Note: the PDK is modified. The flow below ran on IHP SG13G2 with a modified .lib file, in which the cells' delays, pin capacitances and power were randomly rescaled. The results are therefore not those of the original IHP SG13G2. The other PDK files (.lef, .gds, wire RC) are unchanged.

[src/rtl/mux_arb_8_if.sv]
// Handshake/bus bundle for mux_arb_8: four source byte lanes in, one merged byte out.
// slave = arbiter side, master = producers/consumer side.
interface mux_arb_8_if #(
    parameter int DATA_W = 8
);
    logic [DATA_W-1:0] in1;
    logic [DATA_W-1:0] in2;
    logic [DATA_W-1:0] in3;
    logic [DATA_W-1:0] in4;
    logic [3:0]        in_vld;
    logic [3:0]        in_rdy;
    logic [DATA_W-1:0] Y;
    logic [1:0]        Sel;
    logic              Y_vld;
    logic              Y_rdy;

    modport slave (
        input  in1, in2, in3, in4, in_vld, Y_rdy,
        output in_rdy, Y, Sel, Y_vld
    );

    modport master (
        output in1, in2, in3, in4, in_vld, Y_rdy,
        input  in_rdy, Y, Sel, Y_vld
    );
endinterface

[src/rtl/mux_arb_8.sv]
// Four-channel round-robin byte merger with one-entry holding registers per channel.
// Optional sticky per-channel overflow flags when MUX_ARB_8_OVERFLOW_EN is defined.
module mux_arb_8 #(
    parameter int DATA_W = 8
) (
    input  logic           clk,
    input  logic           reset_n,
    mux_arb_8_if.slave     bus
`ifdef MUX_ARB_8_OVERFLOW_EN
    ,
    output logic [3:0]     ovf
`endif
);

    logic [1:0]        rst_sync;
    logic              rst_int_n;

    logic [DATA_W-1:0] in_byte [4];
    logic [DATA_W-1:0] hold    [4];
    logic [3:0]        full;
    logic [1:0]        last_grant;

    logic [DATA_W-1:0] y_q;
    logic [1:0]        sel_q;
    logic              y_vld_q;

    logic              load;
    logic              gnt_found;
    logic [1:0]        gnt_idx;
    logic [1:0]        cand;
    logic [3:0]        gnt_onehot;
    logic [3:0]        capture;
    logic [3:0]        drop;

    // Assertion is immediate; release reaches the datapath only after two clk edges.
    always_ff @(posedge clk or negedge reset_n) begin
        if (!reset_n) begin
            rst_sync <= 2'b00;
        end else begin
            rst_sync <= {rst_sync[0], 1'b1};
        end
    end

    assign rst_int_n = rst_sync[1];

    assign in_byte[0] = bus.in1;
    assign in_byte[1] = bus.in2;
    assign in_byte[2] = bus.in3;
    assign in_byte[3] = bus.in4;

    assign load    = ~y_vld_q | bus.Y_rdy;
    assign capture = bus.in_vld & ~full;
    assign drop    = bus.in_vld & full;

    // Search starts one past the last winner; k=4 wraps back onto last_grant itself.
    always_comb begin
        gnt_found = 1'b0;
        gnt_idx   = last_grant;
        cand      = 2'd0;
        for (int k = 1; k <= 4; k++) begin
            cand = last_grant + 2'(k);
            if (!gnt_found && full[cand]) begin
                gnt_found = 1'b1;
                gnt_idx   = cand;
            end
        end
    end

    always_comb begin
        gnt_onehot = 4'b0000;
        if (load && gnt_found) begin
            gnt_onehot[gnt_idx] = 1'b1;
        end
    end

    // A full channel never captures, so drain and capture of one channel cannot collide.
    always_ff @(posedge clk or negedge rst_int_n) begin
        if (!rst_int_n) begin
            full <= 4'b0000;
            for (int i = 0; i < 4; i++) begin
                hold[i] <= '0;
            end
        end else begin
            full <= (full & ~gnt_onehot) | capture;
            for (int i = 0; i < 4; i++) begin
                if (capture[i]) begin
                    hold[i] <= in_byte[i];
                end
            end
        end
    end

    always_ff @(posedge clk or negedge rst_int_n) begin
        if (!rst_int_n) begin
            y_q        <= '0;
            sel_q      <= 2'd0;
            y_vld_q    <= 1'b0;
            last_grant <= 2'd3;
        end else if (load) begin
            if (gnt_found) begin
                y_q        <= hold[gnt_idx];
                sel_q      <= gnt_idx;
                y_vld_q    <= 1'b1;
                last_grant <= gnt_idx;
            end else begin
                y_vld_q    <= 1'b0;
            end
        end
    end

    assign bus.in_rdy = ~full;
    assign bus.Y      = y_q;
    assign bus.Sel    = sel_q;
    assign bus.Y_vld  = y_vld_q;

`ifdef MUX_ARB_8_OVERFLOW_EN
    logic [3:0] ovf_q;

    always_ff @(posedge clk or negedge rst_int_n) begin
        if (!rst_int_n) begin
            ovf_q <= 4'b0000;
        end else begin
            ovf_q <= ovf_q | drop;
        end
    end

    assign ovf = ovf_q;
`else
    logic unused_drop;
    assign unused_drop = ^drop;
`endif

endmodule

[src/flat_wrapper.sv]
// flat-port wrapper written by rule: the top's interface ports become plain ports
module mux_arb_8_flat 
#(
    parameter int DATA_W = 8
)
  (clk, reset_n, bus_in1, bus_in2, bus_in3, bus_in4, bus_in_vld, bus_Y_rdy, bus_in_rdy, bus_Y, bus_Sel, bus_Y_vld);
  mux_arb_8_if #(.DATA_W(DATA_W)) bus_i ();
  input  logic clk;
  input  logic reset_n;
  input wire logic [$bits(bus_i.in1)-1:0] bus_in1;
  input wire logic [$bits(bus_i.in2)-1:0] bus_in2;
  input wire logic [$bits(bus_i.in3)-1:0] bus_in3;
  input wire logic [$bits(bus_i.in4)-1:0] bus_in4;
  input wire logic [$bits(bus_i.in_vld)-1:0] bus_in_vld;
  input wire logic [$bits(bus_i.Y_rdy)-1:0] bus_Y_rdy;
  output wire logic [$bits(bus_i.in_rdy)-1:0] bus_in_rdy;
  output wire logic [$bits(bus_i.Y)-1:0] bus_Y;
  output wire logic [$bits(bus_i.Sel)-1:0] bus_Sel;
  output wire logic [$bits(bus_i.Y_vld)-1:0] bus_Y_vld;
  assign bus_i.in1 = bus_in1;
  assign bus_i.in2 = bus_in2;
  assign bus_i.in3 = bus_in3;
  assign bus_i.in4 = bus_in4;
  assign bus_i.in_vld = bus_in_vld;
  assign bus_i.Y_rdy = bus_Y_rdy;
  assign bus_in_rdy = bus_i.in_rdy;
  assign bus_Y = bus_i.Y;
  assign bus_Sel = bus_i.Sel;
  assign bus_Y_vld = bus_i.Y_vld;
  mux_arb_8 #(.DATA_W(DATA_W)) u_core (.clk(clk), .reset_n(reset_n), .bus(bus_i));
endmodule
[config.mk]
export PLATFORM = ihp-sg13g2
export DESIGN_NAME = mux_arb_8_flat
export DESIGN_NICKNAME = d
export VERILOG_FILES = /design/src/rtl/mux_arb_8_if.sv /design/src/rtl/mux_arb_8.sv /design/src/flat_wrapper.sv
export SDC_FILE = /design/constraint.sdc
export NUM_CORES = 1
export LEC_CHECK = 0
export ABC_AREA = 1
export BUFFER_PORTS_ARGS = -buffer_cell sg13g2_buf_2
export CAP_MARGIN = 10
export CORE_MARGIN = 17
export CORE_UTILIZATION = 45
export DETAILED_ROUTE_END_ITERATION = 10
export LIB_FILES = /design/modified/sg13g2_stdcell_typ_1p20V_25C.lib
export PLACE_DENSITY_LB_ADDON = 0.25
export SLEW_MARGIN = 20
export SYNTH_ARGS = -nofsm -noshare
export SYNTH_HDL_FRONTEND = slang
export SYNTH_SLANG_ARGS = --single-unit
[constraint.sdc]
create_clock -name clk -period 1.6 [get_ports clk]
set_input_delay 0.32 -clock clk [delete_from_list [all_inputs] [get_ports clk]]
set_output_delay 0.32 -clock clk [all_outputs]
set_load 0.02 [all_outputs]
[ihp-sg13g2_excerpts/config.mk]
# From ihp-sg13g2/config.mk (excerpt)
# The design's config.mk overrides what is set with ?=.
export DONT_USE_CELLS += \
sg13g2_lgcp_1 \
sg13g2_sighold \
sg13g2_slgcp_1 \
sg13g2_dfrbp_2
export CORE_MARGIN ?= 17.5
export PLACE_DENSITY ?= 0.65
export MIN_ROUTING_LAYER    ?= Metal2
export MAX_ROUTING_LAYER    ?= Metal5
[ihp-sg13g2_excerpts/tech.lef]
# From ihp-sg13g2/lef/sg13g2_tech.lef (excerpt)
LAYER Metal1
  TYPE ROUTING ;
  DIRECTION HORIZONTAL ;
  PITCH 0.42 ;
  WIDTH 0.16 ;
END Metal1
LAYER Metal2
  TYPE ROUTING ;
  DIRECTION VERTICAL ;
  PITCH 0.48 ;
  WIDTH 0.20 ;
END Metal2
LAYER Metal3
  TYPE ROUTING ;
  DIRECTION HORIZONTAL ;
  PITCH 0.42 ;
  WIDTH 0.20 ;
END Metal3
LAYER Metal4
  TYPE ROUTING ;
  DIRECTION VERTICAL ;
  PITCH 0.48 ;
  WIDTH 0.20 ;
END Metal4
LAYER Metal5
  TYPE ROUTING ;
  DIRECTION HORIZONTAL ;
  PITCH 0.42 ;
  WIDTH 0.20 ;
END Metal5
# From ihp-sg13g2/lef/sg13g2_stdcell.lef (excerpt)
SITE CoreSite
  CLASS CORE ;
  SIZE 0.48 BY 3.78 ;
END CoreSite
[ihp-sg13g2_excerpts/setRC.tcl]
# From ihp-sg13g2/setRC.tcl (excerpt)
# kohm/um and pF/um, for estimates until the routed wires are extracted.
set_layer_rc -layer Metal2 -resistance 2.53519E-03 -capacitance 1.69121E-04
set_layer_rc -layer Metal3 -resistance 1.54329E-03 -capacitance 1.82832E-04
set_layer_rc -layer Metal4 -resistance 6.31424E-04 -capacitance 1.66454E-04
set_layer_rc -layer Metal5 -resistance 6.84051E-04 -capacitance 8.57431E-05
set_wire_rc -signal -resistance 2.07259E-03 -capacitance 1.73072E-04
set_wire_rc -clock -resistance 2.48603E-03 -capacitance 1.44812E-04
[ihp-sg13g2_excerpts/modified/cells.lib]
/* modified .lib: these are not the original PDK's values */
/* An excerpt, not the whole library; the values are the modified ones that the flow read. Cells:
   for some kinds of gate, the type with the most total area after synthesis (run 1). Some cells of
   the worst setup path after layout (run 1) are included. Some of that path's arcs have their delay
   table, with only the index points near the path's slews and loads. Further tables are examples,
   with their first few index points only. Everything else is left out. */
/* /design/modified/sg13g2_stdcell_typ_1p20V_25C.lib (modified) */
library (sg13g2_stdcell_typ_1p20V_25C) {
  delay_model : table_lookup;
  capacitive_load_unit (1,pf);
  leakage_power_unit : "1pW";
  time_unit : "1ns";
  voltage_unit : "1V";
  nom_voltage : 1.2;
  power_lut_template (POWER_7x7ds1) {
    variable_1 : input_transition_time;
    variable_2 : total_output_net_capacitance;
  }
  lu_table_template (TIMING_DELAY_7x7ds1) {
    variable_1 : input_net_transition;
    variable_2 : total_output_net_capacitance;
  }
  power_lut_template (passive_POWER_7x1ds1) {
    variable_1 : input_transition_time;
  }
  cell (sg13g2_a21oi_2) {
    area : 14.5152;
    cell_leakage_power : 444.155;
    pin (Y) {
      direction : "output";
      function : "!((A1*A2)+B1)";
      timing () {
        related_pin : "A1";
        timing_sense : negative_unate;
        timing_type : combinational;
        cell_rise (TIMING_DELAY_7x7ds1) {
          index_1 ("0.0186, 0.0966");
          index_2 ("0.001, 0.0468, 0.078");
          values ( \
            "0.0525077, 0.21958, 0.330872", \
            "0.0827764, 0.259398, 0.371257" \
          );
        }
      }
    }
    pin (A1) {
      direction : "input";
      capacitance : 0.005348;
    }
    pin (A2) {
      direction : "input";
      capacitance : 0.00559386;
    }
    pin (B1) {
      direction : "input";
      capacitance : 0.0051889;
    }
  }
  cell (sg13g2_and2_1) {
    area : 9.072;
    cell_leakage_power : 293.109;
    pin (X) {
      direction : "output";
      function : "(A*B)";
      timing () {
        related_pin : "A";
        timing_sense : positive_unate;
        timing_type : combinational;
        cell_fall (TIMING_DELAY_7x7ds1) {
          index_1 ("0.0186, 0.0966");
          index_2 ("0.001, 0.0234, 0.039");
          values ( \
            "0.049051, 0.0976993, 0.128083", \
            "0.0782456, 0.128107, 0.158613" \
          );
        }
      }
    }
    pin (A) {
      direction : "input";
      capacitance : 0.00256799;
    }
    pin (B) {
      direction : "input";
      capacitance : 0.00256148;
    }
  }
  cell (sg13g2_buf_2) {
    area : 9.072;
    pin (X) {
      direction : "output";
      function : "A";
      timing () {
        related_pin : "A";
        timing_sense : positive_unate;
        timing_type : combinational;
        cell_rise (TIMING_DELAY_7x7ds1) {
          index_1 ("0.174, 0.3294");
          index_2 ("0.001, 0.0468, 0.078");
          values ( \
            "0.177777, 0.287548, 0.353662", \
            "0.230716, 0.346873, 0.41191" \
          );
        }
      }
    }
    pin (A) {
      direction : "input";
      capacitance : 0.00303834;
    }
  }
  cell (sg13g2_buf_8) {
    area : 23.5872;
    cell_leakage_power : 1156.79;
    pin (X) {
      direction : "output";
      function : "A";
    }
    pin (A) {
      direction : "input";
      capacitance : 0.0099363;
    }
  }
  cell (sg13g2_dfrbpq_1) {
    area : 48.9888;
    cell_leakage_power : 1082.29;
    pin (Q) {
      direction : "output";
      function : "IQ";
    }
    pin (CLK) {
      direction : "input";
      capacitance : 0.00265889;
      internal_power () {
        rise_power (passive_POWER_7x1ds1) {
          index_1 ("0.0186, 0.0966, 0.174");
          values ( \
            "0.0119305, 0.0115133, 0.0115419" \
          );
        }
      }
    }
    pin (D) {
      direction : "input";
      capacitance : 0.00136284;
    }
    pin (RESET_B) {
      direction : "input";
      capacitance : 0.00488319;
    }
    ff (IQ,IQN) {
      clear : "RESET_B'";
      clocked_on : "CLK";
      next_state : "D";
    }
  }
  cell (sg13g2_dfrbpq_2) {
    area : 50.8032;
    pin (Q) {
      direction : "output";
      function : "IQ";
      timing () {
        related_pin : "CLK";
        timing_sense : non_unate;
        timing_type : rising_edge;
        cell_rise (TIMING_DELAY_7x7ds1) {
          index_1 ("0.0186, 0.0966");
          index_2 ("0.0468, 0.078");
          values ( \
            "0.306234, 0.361989", \
            "0.354285, 0.409998" \
          );
        }
      }
    }
    pin (CLK) {
      direction : "input";
      capacitance : 0.0026679;
    }
    pin (D) {
      direction : "input";
      capacitance : 0.00136635;
    }
    pin (RESET_B) {
      direction : "input";
      capacitance : 0.00492549;
    }
    ff (IQ,IQN) {
      clear : "RESET_B'";
      clocked_on : "CLK";
      next_state : "D";
    }
  }
  cell (sg13g2_inv_1) {
    area : 5.4432;
    cell_leakage_power : 87.5744;
    pin (Y) {
      direction : "output";
      function : "!(A)";
    }
    pin (A) {
      direction : "input";
      capacitance : 0.00266673;
    }
  }
  cell (sg13g2_inv_8) {
    area : 18.144;
    pin (Y) {
      direction : "output";
      function : "!(A)";
      timing () {
        related_pin : "A";
        timing_sense : negative_unate;
        timing_type : combinational;
        cell_fall (TIMING_DELAY_7x7ds1) {
          index_1 ("0.0966, 0.174");
          index_2 ("0.001, 0.1872, 0.312");
          values ( \
            "0.049114, 0.18626, 0.246352", \
            "0.0611771, 0.239895, 0.310555" \
          );
        }
      }
    }
    pin (A) {
      direction : "input";
      capacitance : 0.0208792;
    }
  }
  cell (sg13g2_mux2_1) {
    area : 18.144;
    cell_leakage_power : 618.311;
    pin (X) {
      direction : "output";
      function : "(!S*A0)+(S*A1)";
      timing () {
        related_pin : "A0";
        timing_sense : positive_unate;
        timing_type : combinational;
        cell_rise (TIMING_DELAY_7x7ds1) {
          index_1 ("0.0186, 0.0966");
          index_2 ("0.001, 0.0234");
          values ( \
            "0.0800954, 0.151691", \
            "0.1161, 0.188033" \
          );
        }
      }
      internal_power () {
        related_pin : "S";
        rise_power (POWER_7x7ds1) {
          index_1 ("0.0186, 0.0966, 0.174");
          index_2 ("0.001, 0.0234, 0.039");
          values ( \
            "0.00608144, 0.00633644, 0.00635486", \
            "0.00602024, 0.00626231, 0.00630144", \
            "0.00599933, 0.00619397, 0.00623524" \
          );
        }
      }
    }
    pin (A0) {
      direction : "input";
      capacitance : 0.00258591;
    }
    pin (A1) {
      direction : "input";
      capacitance : 0.00268269;
    }
    pin (S) {
      direction : "input";
      capacitance : 0.00469679;
    }
  }
  cell (sg13g2_nand2_1) {
    area : 7.2576;
    cell_leakage_power : 106.432;
    pin (Y) {
      direction : "output";
      function : "!(A*B)";
      internal_power () {
        related_pin : "B";
        rise_power (POWER_7x7ds1) {
          index_1 ("0.0186, 0.0966, 0.174");
          index_2 ("0.001, 0.0234, 0.039");
          values ( \
            "0.00172634, 0.00185691, 0.00183506", \
            "0.00159133, 0.00173643, 0.00174103", \
            "0.00169429, 0.00168186, 0.0017147" \
          );
        }
      }
    }
    pin (A) {
      direction : "input";
      capacitance : 0.00268391;
    }
    pin (B) {
      direction : "input";
      capacitance : 0.00276965;
    }
  }
  cell (sg13g2_nand3_1) {
    area : 9.072;
    pin (Y) {
      direction : "output";
      function : "!(A*B*C)";
      timing () {
        related_pin : "B";
        timing_sense : negative_unate;
        timing_type : combinational;
        cell_fall (TIMING_DELAY_7x7ds1) {
          index_1 ("0.0966, 0.174, 0.3294");
          index_2 ("0.001, 0.0234, 0.039");
          values ( \
            "0.086438, 0.243141, 0.345023", \
            "0.105116, 0.277526, 0.381187", \
            "0.130301, 0.336294, 0.448004" \
          );
        }
      }
    }
    pin (A) {
      direction : "input";
      capacitance : 0.00267819;
    }
    pin (B) {
      direction : "input";
      capacitance : 0.00279883;
    }
    pin (C) {
      direction : "input";
      capacitance : 0.00277063;
    }
  }
  cell (sg13g2_nor2_2) {
    area : 10.8864;
    cell_leakage_power : 472.704;
    pin (Y) {
      direction : "output";
      function : "!(A+B)";
      timing () {
        related_pin : "A";
        timing_sense : negative_unate;
        timing_type : combinational;
        cell_rise (TIMING_DELAY_7x7ds1) {
          index_1 ("0.0186, 0.0966");
          index_2 ("0.001, 0.0234");
          values ( \
            "0.050819, 0.137002", \
            "0.0809192, 0.176598" \
          );
        }
      }
    }
    pin (A) {
      direction : "input";
      capacitance : 0.00667382;
    }
    pin (B) {
      direction : "input";
      capacitance : 0.00644497;
    }
  }
  cell (sg13g2_o21ai_1) {
    area : 9.072;
    cell_leakage_power : 181.095;
    pin (Y) {
      direction : "output";
      function : "!((A1+A2)*B1)";
      timing () {
        related_pin : "A1";
        timing_sense : negative_unate;
        timing_type : combinational;
        cell_rise (TIMING_DELAY_7x7ds1) {
          index_1 ("0.0186, 0.0966, 0.174");
          index_2 ("0.001, 0.0234, 0.039");
          values ( \
            "0.0909044, 0.304133, 0.450138", \
            "0.129674, 0.348204, 0.494594", \
            "0.154882, 0.38592, 0.532847" \
          );
        }
      }
    }
    pin (A1) {
      direction : "input";
      capacitance : 0.00407958;
    }
    pin (A2) {
      direction : "input";
      capacitance : 0.00404213;
    }
    pin (B1) {
      direction : "input";
      capacitance : 0.00388365;
    }
  }
  cell (sg13g2_or2_1) {
    area : 9.072;
    cell_leakage_power : 219.449;
    pin (X) {
      direction : "output";
      function : "(A+B)";
      timing () {
        related_pin : "A";
        timing_sense : positive_unate;
        timing_type : combinational;
        cell_rise (TIMING_DELAY_7x7ds1) {
          index_1 ("0.0186, 0.0966, 0.174");
          index_2 ("0.001, 0.0234, 0.039");
          values ( \
            "0.0580577, 0.126011, 0.170747", \
            "0.0963363, 0.164829, 0.209619", \
            "0.121022, 0.19041, 0.235158" \
          );
        }
      }
    }
    pin (A) {
      direction : "input";
      capacitance : 0.00207375;
    }
    pin (B) {
      direction : "input";
      capacitance : 0.00192958;
    }
  }
  cell (sg13g2_tiehi) {
    area : 7.2576;
    cell_leakage_power : 86.5185;
    pin (L_HI) {
      direction : "output";
      function : "1";
    }
  }
  cell (sg13g2_xnor2_1) {
    area : 14.5152;
    cell_leakage_power : 272.674;
    pin (Y) {
      direction : "output";
      function : "!(A^B)";
      timing () {
        related_pin : "B";
        timing_sense : non_unate;
        timing_type : combinational;
        cell_rise (TIMING_DELAY_7x7ds1) {
          index_1 ("0.0966, 0.174, 0.3294");
          index_2 ("0.001, 0.0234");
          values ( \
            "0.0671408, 0.192438", \
            "0.0829365, 0.222942", \
            "0.104315, 0.276343" \
          );
        }
      }
    }
    pin (A) {
      direction : "input";
      capacitance : 0.00511583;
    }
    pin (B) {
      direction : "input";
      capacitance : 0.00463036;
    }
  }
}
Results with the modified .lib:
# Use of the excerpt's cells after synthesis (run 1)

Instances and area:

| library cell                  | count | area (um^2) |
|---|---|---|
| dfrbpq_1                      | 51    | 2,498.4 |
| mux2_1                        | 32    | 580.6 |
| nand2_1                       | 48    | 348.4 |
| nand3_1                       | 33    | 299.4 |
| and2_1                        | 19    | 172.4 |
| buf_8                         | 2     | 47.2 |
| xnor2_1                       | 3     | 43.5 |
| inv_1                         | 7     | 38.1 |
| nor2_2                        | 3     | 32.7 |
| a21oi_2                       | 2     | 29.0 |
| o21ai_1                       | 3     | 27.2 |
| buf_2                         | 2     | 18.1 |
| inv_8                         | 1     | 18.1 |
| or2_1                         | 1     | 9.1 |
| tiehi                         | 1     | 7.3 |
| types not in the excerpt (14) | 35    | 390.1 |
| total                         | 243   | 4,559.5 |

# Slew, load and delay along the final worst setup path (run 1)

Extracted parasitics: loads include the wires, and delays are computed at the effective capacitance, not at the whole load.

Path type: flip-flop to flip-flop
Clock arrival at the launching flip-flop: 0.3838 ns

Arc by arc:

| library cell | arc    | transitions | input wire delay (ns) | input slew (ns) | fanout | output load (pF) | arc delay (ns) |
|---|---|---|---|---|---|---|---|
| dfrbpq_2     | CLK->Q | rise->rise  | 0.0000                | 0.0719          | 8      | 0.0524           | 0.3489 |
| inv_8        | A->Y   | rise->fall  | 0.0004                | 0.1450          | 5      | 0.0260           | 0.0785 |
| nand2_2      | A->Y   | fall->rise  | 0.0004                | 0.0548          | 1      | 0.0058           | 0.0406 |
| nand2_2      | A->Y   | rise->fall  | 0.0000                | 0.0381          | 3      | 0.0168           | 0.0756 |
| nor2_2       | A->Y   | fall->rise  | 0.0003                | 0.0679          | 1      | 0.0083           | 0.1000 |
| nor2_2       | A->Y   | rise->fall  | 0.0001                | 0.0742          | 2      | 0.0098           | 0.0731 |
| a21oi_2      | A1->Y  | fall->rise  | 0.0001                | 0.0520          | 3      | 0.0146           | 0.1164 |
| xnor2_1      | B->Y   | rise->rise  | 0.0001                | 0.1064          | 5      | 0.0209           | 0.1817 |
| buf_2        | A->X   | rise->rise  | 0.0003                | 0.1785          | 7      | 0.0300           | 0.2486 |
| nand3_1      | B->Y   | rise->fall  | 0.0003                | 0.1114          | 1      | 0.0039           | 0.1105 |
| and2_1       | A->X   | fall->fall  | 0.0000                | 0.0711          | 1      | 0.0058           | 0.0794 |
| nand2_2      | A->Y   | fall->rise  | 0.0000                | 0.0256          | 1      | 0.0063           | 0.0327 |
| nand2_2      | A->Y   | rise->fall  | 0.0001                | 0.0302          | 1      | 0.0076           | 0.0500 |
| nand2_2      | A->Y   | fall->rise  | 0.0001                | 0.0569          | 1      | 0.0029           | 0.0357 |

Arrival: 1.9574 ns
Data required time: 1.8452 ns
Slack: -0.1122 ns

Results with the modified .lib:
==> tab_implementation.tex, run 1 <==
\begin{tabular}{lr}
\hline
Metric & Value \\
\hline
\multicolumn{2}{l}{\textbf{Run status}} \\
Run status & finished with violations \\
Violations in the final reports & setup timing \\
\multicolumn{2}{l}{\textbf{Synthesis}} \\
Top-area cell type share of the netlist area & 0.548 \\
Mapped cell area & 4560 µm² \\
Top cells by area in the synthesized netlist & sg13g2\_dfrbpq\_1 55\%, sg13g2\_mux2\_1 13\%, sg13g2\_nand2\_1 7.6\%, sg13g2\_nand3\_1 6.6\%, sg13g2\_and2\_1 3.8\% \\
Yosys Warn Count & 1 \\
Syn\_nets & 282 \\
FF+latch count, synth & between 50 and 60 \\
Per-instance average area after synthesis & 18.8 µm² \\
Biggest area consumer among synthesized cells & sg13g2\_dfrbpq\_1 \\
Count of different cell masters after synthesis & 29 \\
Sequential fraction of the synthesis area & 0.548 \\
Number of instances in the synthesized netlist & 243 \\
\multicolumn{2}{l}{\textbf{STA}} \\
Top achievable clock speed & 584 MHz \\
Number of max-fanout violations in the final report & 0 \\
Setup tns final & -0.912 ns \\
Clock Skew & 0.00973 ns \\
Final count of pins violating max slew & 0 \\
Final hold violations & 0 \\
Worst relative slew slack & 0.865 \\
Post-layout worst setup margin & -0.112 ns \\
Period utilisation layout & 1.07 \\
Setup repair after global routing missed its margin & yes \\
Actual transition at the worst max-transition pin & approximately 0.34 ns \\
Final period demand of the worst path & 1.71 ns \\
Setup violation total in the final timing report & 12 \\
\multicolumn{2}{l}{\textbf{Hold path}} \\
Class of the tightest hold or removal check & input port to flop \\
\multicolumn{2}{l}{\textbf{Placement}} \\
RePlAce Congestion & 0.485 \\
Dpl ws & -0.0980 ns \\
Number of buffers inserted by port buffering & 53 \\
Sum of net half-perimeters after detailed placement & around 6600 µm \\
\multicolumn{2}{l}{\textbf{Floorplanning}} \\
Count of standard-cell rows & 26 \\
Horizontal die dimension & 135 µm \\
Number of top-level design ports & 54 \\
Effective utilization at floorplan & 0.462 \\
Die Outline Area & 18100 µm² \\
Y dimension of the die & 135 µm \\
Tap cell count & 0 \\
Area of the core & between 9000 and 10000 µm² \\
\multicolumn{2}{l}{\textbf{Critical path}} \\
Cells along the critical path & inv\_8, nand2\_2, nand2\_2, nor2\_2, nor2\_2, a21oi\_2, xnor2\_1, buf\_2, nand3\_1, and2\_1, nand2\_2, nand2\_2, nand2\_2 \\
Data arrival time of the critical path & 1.96 ns \\
Most common cell type on the critical path & sg13g2\_nand2\_2 \\
Max incr delay on CP & approximately 0.35 ns \\
Maximum fanout count along the critical path & 8 \\
Standard cell with the maximum stage delay on the critical path & sg13g2\_dfrbpq\_2 \\
Worst reg-to-reg setup slack & -0.11 ns \\
Startpoint kind of the worst setup timing path & flop \\
Required @ worst endpoint & 1.85 ns \\
Buffer and inverter count on the worst path & 2 \\
Cell family with most CP delay & simple AND/OR/NAND/NOR gates \\
Critical path class & flop to flop \\
Worst Setup End Kind & flop \\
\multicolumn{2}{l}{\textbf{Clock tree}} \\
Clock Path Buffers & 2 \\
Clock transition time at the flip-flop clock pins of the worst setup and hold paths & 0.08 ns \\
Clock sink count & 51 \\
Clock tree root buffer cell & sg13g2\_buf\_4 \\
Clock latency at the later pin of the worst-skew pair & 0.39 ns \\
Clock tree from TritonCTS & built \\
CTS buffer count & 9 \\
H-tree level count & 3 \\
CTS hold repair buffers & 0 \\
\multicolumn{2}{l}{\textbf{Routing}} \\
DRC viols & 0 \\
Via/cell ratio & 5.46 \\
Post-detailed-route count of antenna-violating nets & 0 \\
Pre-antenna DRT Iters & 4 \\
WL/cell & around 24 µm \\
1st-iter DRT viols & 118 \\
Vias & 1857 \\
Detailed-route wire length & 8210 µm \\
\multicolumn{2}{l}{\textbf{GRT}} \\
Largest net degree at the start of global routing & 9 \\
Initial antenna violation count & 0 \\
Number of global-route vias before repair & $\sim$2100 \\
Gr ovfl total & 0 \\
First-pass GRT wire length & 13300 µm \\
Global Route Usage Sum & 0.0681 \\
\multicolumn{2}{l}{\textbf{Final layout}} \\
Fraction of final layout cells sized beyond drive strength 1 & 0.324 \\
Top library cells by usage in the layout, fill and taps aside & 62 x sg13g2\_buf\_2, 50 x sg13g2\_dfrbpq\_1, 36 x sg13g2\_nand2\_1, 33 x sg13g2\_nand3\_1, 32 x sg13g2\_mux2\_1 \\
Antenna diode count & 0 \\
Number of fill cells in the layout & roughly 550 \\
Net total in the final layout & $\sim$370 \\
Area growth from synthesis to layout & 20.0\% \\
Total area of sequential cells & 2500 µm² \\
Commonest non-fill, non-tap cell in the layout & sg13g2\_buf\_2 \\
Area of the multi-input gates & 1880 µm² \\
\multicolumn{2}{l}{\textbf{Run}} \\
Max-cap check violation count & 0 \\
\hline
\end{tabular}
## synthesized netlist by cell type (all sizes together)
cell and instances:
a21o 2, a21oi 5, a22oi 1, and2 19, and3 1, buf 11, dfrbpq 51, inv 9
mux2 32, nand2 58, nand2b 3, nand3 33, nand4 1, nor2 5, nor3 3, o21ai 3
or2 1, tiehi 1, xnor2 3, xor2 1
## metrics by stage
stage / std cells / utilization / hold slack (ns) / instance area [µm²]
detailed placement: 323 / 0.528 / 0.249 / 5210
global route: 340 / 0.555 / 0.103 / 5470
global placement: 322 / 0.528 / 0.239 / 5200
finish: 340 / 0.555 / 0.154 / 5470
floorplan: 243 / - / 0.236 / 4570
CTS: 339 / 0.550 / 0.136 / 5420
## path summary, 6_finish.rpt
kind                                                 to                             start  depth (start not counted)
max in group asynchronous   u_core.hold[13]$_DFFE_PN0P_      u_core.rst_sync[1]$_DFF_PN0_                          2
setup reg to reg            u_core.bus.Y[4]$_DFFE_PN0P_  u_core.last_grant[0]$_DFFE_PN1P_                         13
hold reg to reg            u_core.rst_sync[1]$_DFF_PN0_      u_core.rst_sync[0]$_DFF_PN0_                          0
hold / removal              u_core.hold[17]$_DFFE_PN0P_                        bus_in2[1]                          2
setup / recovery            u_core.bus.Y[4]$_DFFE_PN0P_  u_core.last_grant[0]$_DFFE_PN1P_                         13
min in group asynchronous  u_core.rst_sync[0]$_DFF_PN0_                           reset_n                          1
## sequential cells by signal, summed over array words and instances (netlist names)
signal / cells
u_core.hold: 32
u_core.bus.Y: 8
u_core.last_grant: 2
u_core.rst_sync: 2
u_core.bus.Sel: 2
u_core.full: 4
u_core.bus.Y_vld: 1
## cell type report
type,count,share of cell area
Timing Repair Buffer,92,0.156
Clock inverter,5,0.00497
Inverter,9,0.0116
Clock buffer,11,0.0265
Tie cell,1,0.00133
Sequential cell,51,0.457
Multi-Input combinational cell,171,0.343
## layer usage
layer / global-route usage / routed length [µm] / up-vias
Metal1: - / - / 1037
Metal2: 0.176 / 4560 / 799
Metal3: 0.105 / 3510 / 19
Metal4: 0 / 108 / 2
Metal5: 0 / 25 / -
## cells by family after synthesis
| group | Yosys count | synth area share |
|---|---|---|
| other | 1 | 0.00159 |
| buffers and inverters | 20 | 0.0509 |
| AO/OA/AOI/OAI | 11 | 0.0263 |
| XOR/XNOR | 4 | 0.0127 |
| multiplexers | 32 | 0.127 |
| AND/OR/NAND/NOR | 124 | 0.233 |
| flip-flops | 51 | 0.548 |
## what timing repair did
item,in CTS,in global routing
setup buffers,0,1
setup endpoints to repair,16,16
resized for setup,11,10
pin swaps,10,0
Power of run 1 is left out: the tool's default activity adds up to more than one toggle a clock period on the data nets, which glitch-free logic cannot reach.
==> run 2: changes to the inputs <==
CORE_UTILIZATION = 50   (was 45)
Results with the modified .lib:
==> run 2 against run 1 <==
The run still ends with setup timing unresolved. Non-clock buffer count unchanged. Clock-buffer cell count decreased by 2. Utilization increased by 7.9 points. Clock skew increased by 0.0019 ns. First-iteration DRC count decreased by 19%. Hold slack got worse by 0.013 ns. Die area decreased by 7.5%. Cell count decreased by 0.59%. Register-to-register slack about the same. Setup slack improved by 0.0021 ns. Maximum frequency increased by 0.12%. Critical endpoint unchanged. Highest routed layer is now Metal4.
==> tab_implementation.tex, run 2 (same netlist as run 1, synthesis figures left out) <==
\begin{tabular}{lr}
\hline
Metric & Value \\
\hline
\multicolumn{2}{l}{\textbf{Routing}} \\
Pre-antenna DRT Iters & 4 (unchanged) \\
Vias & 1912 (+3.0\%) \\
DRC viols & 0 (unchanged) \\
1st-iter DRT viols & 96 (-19\%) \\
Via/cell ratio & 5.66 (+3.6\%) \\
WL/cell & 24.2 µm (+0.11\%) \\
Post-detailed-route count of antenna-violating nets & 0 (unchanged) \\
Detailed-route wire length & 8170 µm (-0.48\%) \\
\multicolumn{2}{l}{\textbf{GRT}} \\
Gr ovfl total & 0 (unchanged) \\
Global Route Usage Sum & 0.0716 (+0.00343) \\
Largest net degree at the start of global routing & 9 (unchanged) \\
Number of global-route vias before repair & 2045 (-2.7\%) \\
Initial antenna violation count & 0 (unchanged) \\
First-pass GRT wire length & 12700 µm (-4.7\%) \\
\multicolumn{2}{l}{\textbf{Clock tree}} \\
Clock sink count & 51 (unchanged) \\
Clock transition time at the flip-flop clock pins of the worst setup and hold paths & 0.08 ns (about the same) \\
H-tree level count & 3 (unchanged) \\
CTS hold repair buffers & 0 (unchanged) \\
Clock Path Buffers & 2 (unchanged) \\
Clock latency at the later pin of the worst-skew pair & 0.40 ns (about the same) \\
Clock tree root buffer cell & sg13g2\_buf\_4 \\
CTS buffer count & 9 (unchanged) \\
Clock tree from TritonCTS & built \\
\multicolumn{2}{l}{\textbf{Final layout}} \\
Fraction of final layout cells sized beyond drive strength 1 & 0.322 (-0.00104) \\
Max reg flops & 32 (unchanged) \\
Antenna diode count & 0 (unchanged) \\
Area growth from synthesis to layout & 19.8\% \\
Net total in the final layout & 374 (unchanged) \\
Most flop-heavy register & u\_core.hold \\
Commonest non-fill, non-tap cell in the layout & sg13g2\_buf\_2 \\
Top library cells by usage in the layout, fill and taps aside & 66 x sg13g2\_buf\_2, 49 x sg13g2\_dfrbpq\_1, 41 x sg13g2\_nand2\_1, 33 x sg13g2\_nand3\_1, 32 x sg13g2\_mux2\_1 \\
\multicolumn{2}{l}{\textbf{Placement}} \\
Number of buffers inserted by port buffering & 53 (unchanged) \\
Sum of net half-perimeters after detailed placement & 6440 µm (-2.1\%) \\
RePlAce Congestion & 0.498 (+2.7\%) \\
\multicolumn{2}{l}{\textbf{Floorplanning}} \\
Tap cell count & 0 (unchanged) \\
Horizontal die dimension & 129 µm (-3.8\%) \\
Area of the core & 8620 µm² (-13\%) \\
Count of standard-cell rows & 24 (-7.7\%) \\
Y dimension of the die & 129 µm (-3.8\%) \\
Number of top-level design ports & 54 (unchanged) \\
Effective utilization at floorplan & 0.529 (+0.0664) \\
Die Outline Area & 16800 µm² (-7.5\%) \\
\multicolumn{2}{l}{\textbf{Critical path}} \\
Critical path class & flop to flop \\
Cells along the critical path & inv\_8, buf\_1, buf\_1, buf\_1, buf\_1, xnor2\_1, buf\_2, nand3\_1, and2\_1, nand2\_2, nand2\_2, nand2\_1 \\
Buffer and inverter count on the worst path & 6 (+4) \\
Standard cell with the maximum stage delay on the critical path & sg13g2\_dfrbpq\_2 \\
Data arrival time of the critical path & 1.96 ns (about the same) \\
Startpoint kind of the worst setup timing path & flop \\
Worst Setup End Kind & flop \\
Maximum fanout count along the critical path & 8 (unchanged) \\
Required @ worst endpoint & 1.85 ns (about the same) \\
Cell family with most CP delay & buffers and inverters \\
Max incr delay on CP & 0.35 ns (about the same) \\
Most common cell type on the critical path & sg13g2\_buf\_1 \\
\multicolumn{2}{l}{\textbf{STA}} \\
Clock Skew & 0.0117 ns (+0.00193 ns) \\
Post-layout worst setup margin & -0.110 ns (+0.00207 ns) \\
Final period demand of the worst path & 1.71 ns (-0.00207 ns) \\
Setup repair after global routing missed its margin & yes \\
Actual transition at the worst max-transition pin & 0.307 ns (-0.0321 ns) \\
Setup tns final & -0.899 ns (+0.0127 ns) \\
Setup violation total in the final timing report & 10 (-2) \\
Final count of pins violating max slew & 0 (unchanged) \\
Top achievable clock speed & 585 MHz (+0.12\%) \\
Number of max-fanout violations in the final report & 0 (unchanged) \\
Final hold violations & 0 (unchanged) \\
Period utilisation layout & 1.07 (-0.00129) \\
Worst relative slew slack & 0.877 (+0.0128) \\
\multicolumn{2}{l}{\textbf{Run status}} \\
Violations in the final reports & setup timing \\
Run status & finished with violations \\
\multicolumn{2}{l}{\textbf{Hold path}} \\
Class of the tightest hold or removal check & input port to flop \\
\multicolumn{2}{l}{\textbf{Run}} \\
Max-cap check violation count & 0 (unchanged) \\
\hline
\end{tabular}
run 2: worst register-to-register path: stages, from the launching register on:
cell             delay (ns)
sg13g2_dfrbpq_2        0.35
sg13g2_inv_8           0.08
sg13g2_buf_1           0.12
sg13g2_buf_1           0.11
sg13g2_buf_1           0.10
sg13g2_buf_1           0.12
sg13g2_xnor2_1         0.14
sg13g2_buf_2           0.23
sg13g2_nand3_1         0.10
sg13g2_and2_1          0.09
sg13g2_nand2_2         0.03
sg13g2_nand2_2         0.05
sg13g2_nand2_1         0.04
run 2: layer usage:
metal	part of all wire	wire [µm]	track usage
Metal5	0	0	0
Metal4	0.018	150	0.00143
Metal3	0.46	3790	0.117
Metal2	0.52	4240	0.175
run 2: layout make-up:
| type | instances | area (µm²) |
|---|---|---|
| Clock buffer | 9 | 131 |
| Clock inverter | 5 | 27.2 |
| Fill cell | 460 | 3160 |
| Inverter | 9 | 63.5 |
| Multi-Input combinational cell | 171 | 1860 |
| Sequential cell | 51 | 2500 |
| Tie cell | 1 | 7.26 |
| Timing Repair Buffer | 92 | 876 |
run 2: through the flow:
| step | instance area, µm² | hold slack, ns | util | setup WS, ns | std cells |
|---|---|---|---|---|---|
| final | 5460 | 0.141 | 0.634 | -0.110 | 338 |
| after global routing | 5460 | 0.103 | 0.634 | -0.285 | 338 |
| after CTS | 5390 | 0.128 | 0.625 | -0.106 | 333 |
| after detailed placement | 5170 | 0.243 | 0.599 | -0.101 | 317 |
| after global placement | 5170 | 0.239 | 0.599 | -0.0953 | 317 |
| after floorplan | 4570 | 0.236 | - | -0.0464 | 243 |
run 2: repair_timing:
action | 4_1_cts | 5_1_grt
resized for setup | 9 | 7
setup buffers | 2 | 5
endpoints found under the setup margin | 13 | 16
pin swaps | 2 | 3
run 2: worst paths after layout:
kind                                                   from                            to  slack, ns  cells past startpoint
max                        u_core.last_grant[0]$_DFFE_PN1P_   u_core.bus.Y[4]$_DFFE_PN0P_      -0.11                     12
min                                              bus_in2[3]   u_core.hold[19]$_DFFE_PN0P_       0.14                      2
max reg2reg                u_core.last_grant[0]$_DFFE_PN1P_   u_core.bus.Y[4]$_DFFE_PN0P_      -0.11                     12
min reg2reg                    u_core.rst_sync[0]$_DFF_PN0_  u_core.rst_sync[1]$_DFF_PN0_       0.27                      0
max in group asynchronous      u_core.rst_sync[1]$_DFF_PN0_   u_core.bus.Y[4]$_DFFE_PN0P_       0.57                      2
min in group asynchronous                           reset_n  u_core.rst_sync[0]$_DFF_PN0_       0.16                      1
Power of run 2 is left out for the same reason.
==> run 3: changes to the inputs <==
TNS_END_PERCENT = 50   (was unset)
Results with the modified .lib:
==> run 3 against run 2 <==
The run still ends with setup timing unresolved. Critical path type unchanged. Global-route usage shrank 0.26 points. Via count is 3.7% lower. First-iteration DRC count increased by 24%. Critical endpoint is now u_core.bus.Y[1]$_DFFE_PN0P_. Flip-flop and latch count unchanged. Hold slack better by 0.015 ns. Die area unchanged. Routed wire length decreased by 2.6%. Clock-buffer cell count is the same.
==> tab_implementation.tex, run 3 (same netlist as run 1, synthesis figures left out) <==
\begin{tabular}{lr}
\hline
Metric & Value \\
\hline
\multicolumn{2}{l}{\textbf{GRT}} \\
Initial antenna violation count & 0 (unchanged) \\
Gr ovfl total & 0 (unchanged) \\
Metal4 track utilization from global routing & 0.00315 (+0.00172) \\
Largest net degree at the start of global routing & 9 (unchanged) \\
Metal3 usage in global routing & 0.110 (-0.00699) \\
Metal2 usage in global routing & 0.170 (-0.00458) \\
First-pass GRT wire length & 12400 µm (-2.1\%) \\
Most crowded layer after global routing & Metal2 \\
Global Route Usage Sum & 0.0690 (-0.00261) \\
Number of global-route vias before repair & 2009 (-1.8\%) \\
\multicolumn{2}{l}{\textbf{Critical path}} \\
Cells along the critical path & inv\_8, nand2\_2, nand2\_2, nand2\_1, nand2\_2, a21oi\_2, xnor2\_1, buf\_2, nand3\_1, and2\_1, nand2\_2, nand2\_2, nand2\_2 \\
Critical path class & flop to flop \\
Max incr delay on CP & 0.36 ns (about the same) \\
Launching point of the worst reg2reg path & u\_core.last\_grant[0]\$\_DFFE\_PN1P\_ \\
Worst Setup End Kind & flop \\
Data arrival time of the critical path & 2.00 ns (+0.04 ns) \\
Standard cell with the maximum stage delay on the critical path & sg13g2\_dfrbpq\_2 \\
Maximum fanout count along the critical path & 8 (unchanged) \\
Critical Path Start & u\_core.last\_grant[0]\$\_DFFE\_PN1P\_ \\
Required @ worst endpoint & 1.84 ns (about the same) \\
Most common cell type on the critical path & sg13g2\_nand2\_2 \\
Startpoint kind of the worst setup timing path & flop \\
\multicolumn{2}{l}{\textbf{Clock tree}} \\
Clock latency at the later pin of the worst-skew pair & 0.39 ns (about the same) \\
H-tree level count & 3 (unchanged) \\
Clock transition time at the flip-flop clock pins of the worst setup and hold paths & 0.08 ns (about the same) \\
Clock Path Buffers & 2 (unchanged) \\
Clock sink count & 51 (unchanged) \\
Clock tree from TritonCTS & built \\
Clock tree root buffer cell & sg13g2\_buf\_4 \\
CTS buffer count & 9 (unchanged) \\
\multicolumn{2}{l}{\textbf{STA}} \\
Hold slack & 0.156 ns (+0.0149 ns) \\
Top achievable clock speed & 568 MHz (-2.9\%) \\
Number of max-fanout violations in the final report & 0 (unchanged) \\
Worst relative slew slack & 0.880 (+0.00217) \\
Post-layout worst setup margin & -0.161 ns (-0.0506 ns) \\
Clock Skew & 0.00884 ns (-0.00282 ns) \\
Actual transition at the worst max-transition pin & 0.302 ns (-0.00545 ns) \\
Setup violation total in the final timing report & 14 (+4) \\
Setup tns final & -1.38 ns (-0.477 ns) \\
Final count of pins violating max slew & 0 (unchanged) \\
Period utilisation layout & 1.10 (+0.0316) \\
Final hold violations & 0 (unchanged) \\
Setup repair after global routing missed its margin & yes \\
Final period demand of the worst path & 1.76 ns (+0.0506 ns) \\
\multicolumn{2}{l}{\textbf{Placement}} \\
Sum of net half-perimeters after detailed placement & 6490 µm (+0.71\%) \\
Dpl ws & -0.134 ns (-0.0323 ns) \\
Number of buffers inserted by port buffering & 53 (unchanged) \\
RePlAce Congestion & 0.494 (-0.84\%) \\
\multicolumn{2}{l}{\textbf{Final layout}} \\
Most flop-heavy register & u\_core.hold \\
Utilization after layout & 0.632 (-0.00210) \\
Antenna diode count & 0 (unchanged) \\
Commonest non-fill, non-tap cell in the layout & sg13g2\_buf\_2 \\
Fraction of final layout cells sized beyond drive strength 1 & 0.332 (+0.00986) \\
Max reg flops & 32 (unchanged) \\
Number of fill cells in the layout & 455 (-1.1\%) \\
Area growth from synthesis to layout & 19.4\% \\
Top library cells by usage in the layout, fill and taps aside & 65 x sg13g2\_buf\_2, 50 x sg13g2\_dfrbpq\_1, 36 x sg13g2\_nand2\_1, 33 x sg13g2\_nand3\_1, 32 x sg13g2\_mux2\_1 \\
Net total in the final layout & 373 (-0.27\%) \\
\multicolumn{2}{l}{\textbf{Routing}} \\
Via/cell ratio & 5.47 (-3.4\%) \\
Post-detailed-route count of antenna-violating nets & 0 (unchanged) \\
WL/cell & 23.6 µm (-2.3\%) \\
1st-iter DRT viols & 119 (+24\%) \\
DRC viols & 0 (unchanged) \\
Pre-antenna DRT Iters & 4 (unchanged) \\
Detailed-route wire length & 7960 µm (-2.6\%) \\
Vias & 1842 (-3.7\%) \\
\multicolumn{2}{l}{\textbf{Floorplanning}} \\
Area of the core & 8620 µm² (unchanged) \\
Y dimension of the die & 129 µm (unchanged) \\
Count of standard-cell rows & 24 (unchanged) \\
Number of top-level design ports & 54 (unchanged) \\
Effective utilization at floorplan & 0.529 (unchanged) \\
Tap cell count & 0 (unchanged) \\
Horizontal die dimension & 129 µm (unchanged) \\
Die Outline Area & 16800 µm² (unchanged) \\
\multicolumn{2}{l}{\textbf{Run status}} \\
Violations in the final reports & setup timing \\
Run status & finished with violations \\
\multicolumn{2}{l}{\textbf{Hold path}} \\
Worst hold start & bus\_in4[6] \\
Class of the tightest hold or removal check & input port to flop \\
\multicolumn{2}{l}{\textbf{Run}} \\
Max-cap check violation count & 0 (unchanged) \\
\hline
\end{tabular}
run 3: per-layer routing:
layer   vias to the layer above  routed length, µm  share of wire
Metal4                        2                178          0.022
Metal2                      783               4240           0.53
Metal1                     1035                  -              -
Metal5                        -                  1        0.00013
Metal3                       22               3540           0.44
run 3: final timing paths:
check,endpoint,slack (ns),cells past startpoint
min,u_core.hold[6]$_DFFE_PN0P_,0.16,2
max reg2reg,u_core.bus.Y[1]$_DFFE_PN0P_,-0.16,13
max,u_core.bus.Y[1]$_DFFE_PN0P_,-0.16,13
min in group asynchronous,u_core.rst_sync[0]$_DFF_PN0_,0.17,1
max in group asynchronous,u_core.hold[3]$_DFFE_PN0P_,0.48,2
min reg2reg,u_core.rst_sync[1]$_DFF_PN0_,0.27,0
run 3: final cells by class:
class	instances	area [µm²]	share of cell area
Timing Repair Buffer	91	842	0.155
Inverter	9	63.5	0.0117
Tie cell	1	7.26	0.00133
Sequential cell	51	2500	0.459
Clock inverter	5	27.2	0.00500
Clock buffer	9	131	0.0240
Multi-Input combinational cell	171	1870	0.344
run 3: critical path, delay by kind of cell, from the launching register on:
| kind | cells | cell delay, ns |
|---|---|---|
| XOR/XNOR | 1 | 0.19 |
| AO/OA/AOI/OAI | 1 | 0.12 |
| flip-flops | 1 | 0.36 |
| buffers and inverters | 2 | 0.32 |
| AND/OR/NAND/NOR | 9 | 0.63 |
run 3: repair_timing:
action	in CTS	in global routing
pin swaps	5	10
setup endpoints to repair	16	16
setup buffers	0	3
resized for setup	4	13
hold buffers	0	0
run 3: stage by stage:
step	cells	area [µm²]
6_report	337	5450
3_5_place_dp	320	5210
3_3_place_gp	320	5210
4_1_cts	334	5380
5_1_grt	337	5450
2_1_floorplan	243	4570
Power of run 3 is left out for the same reason.
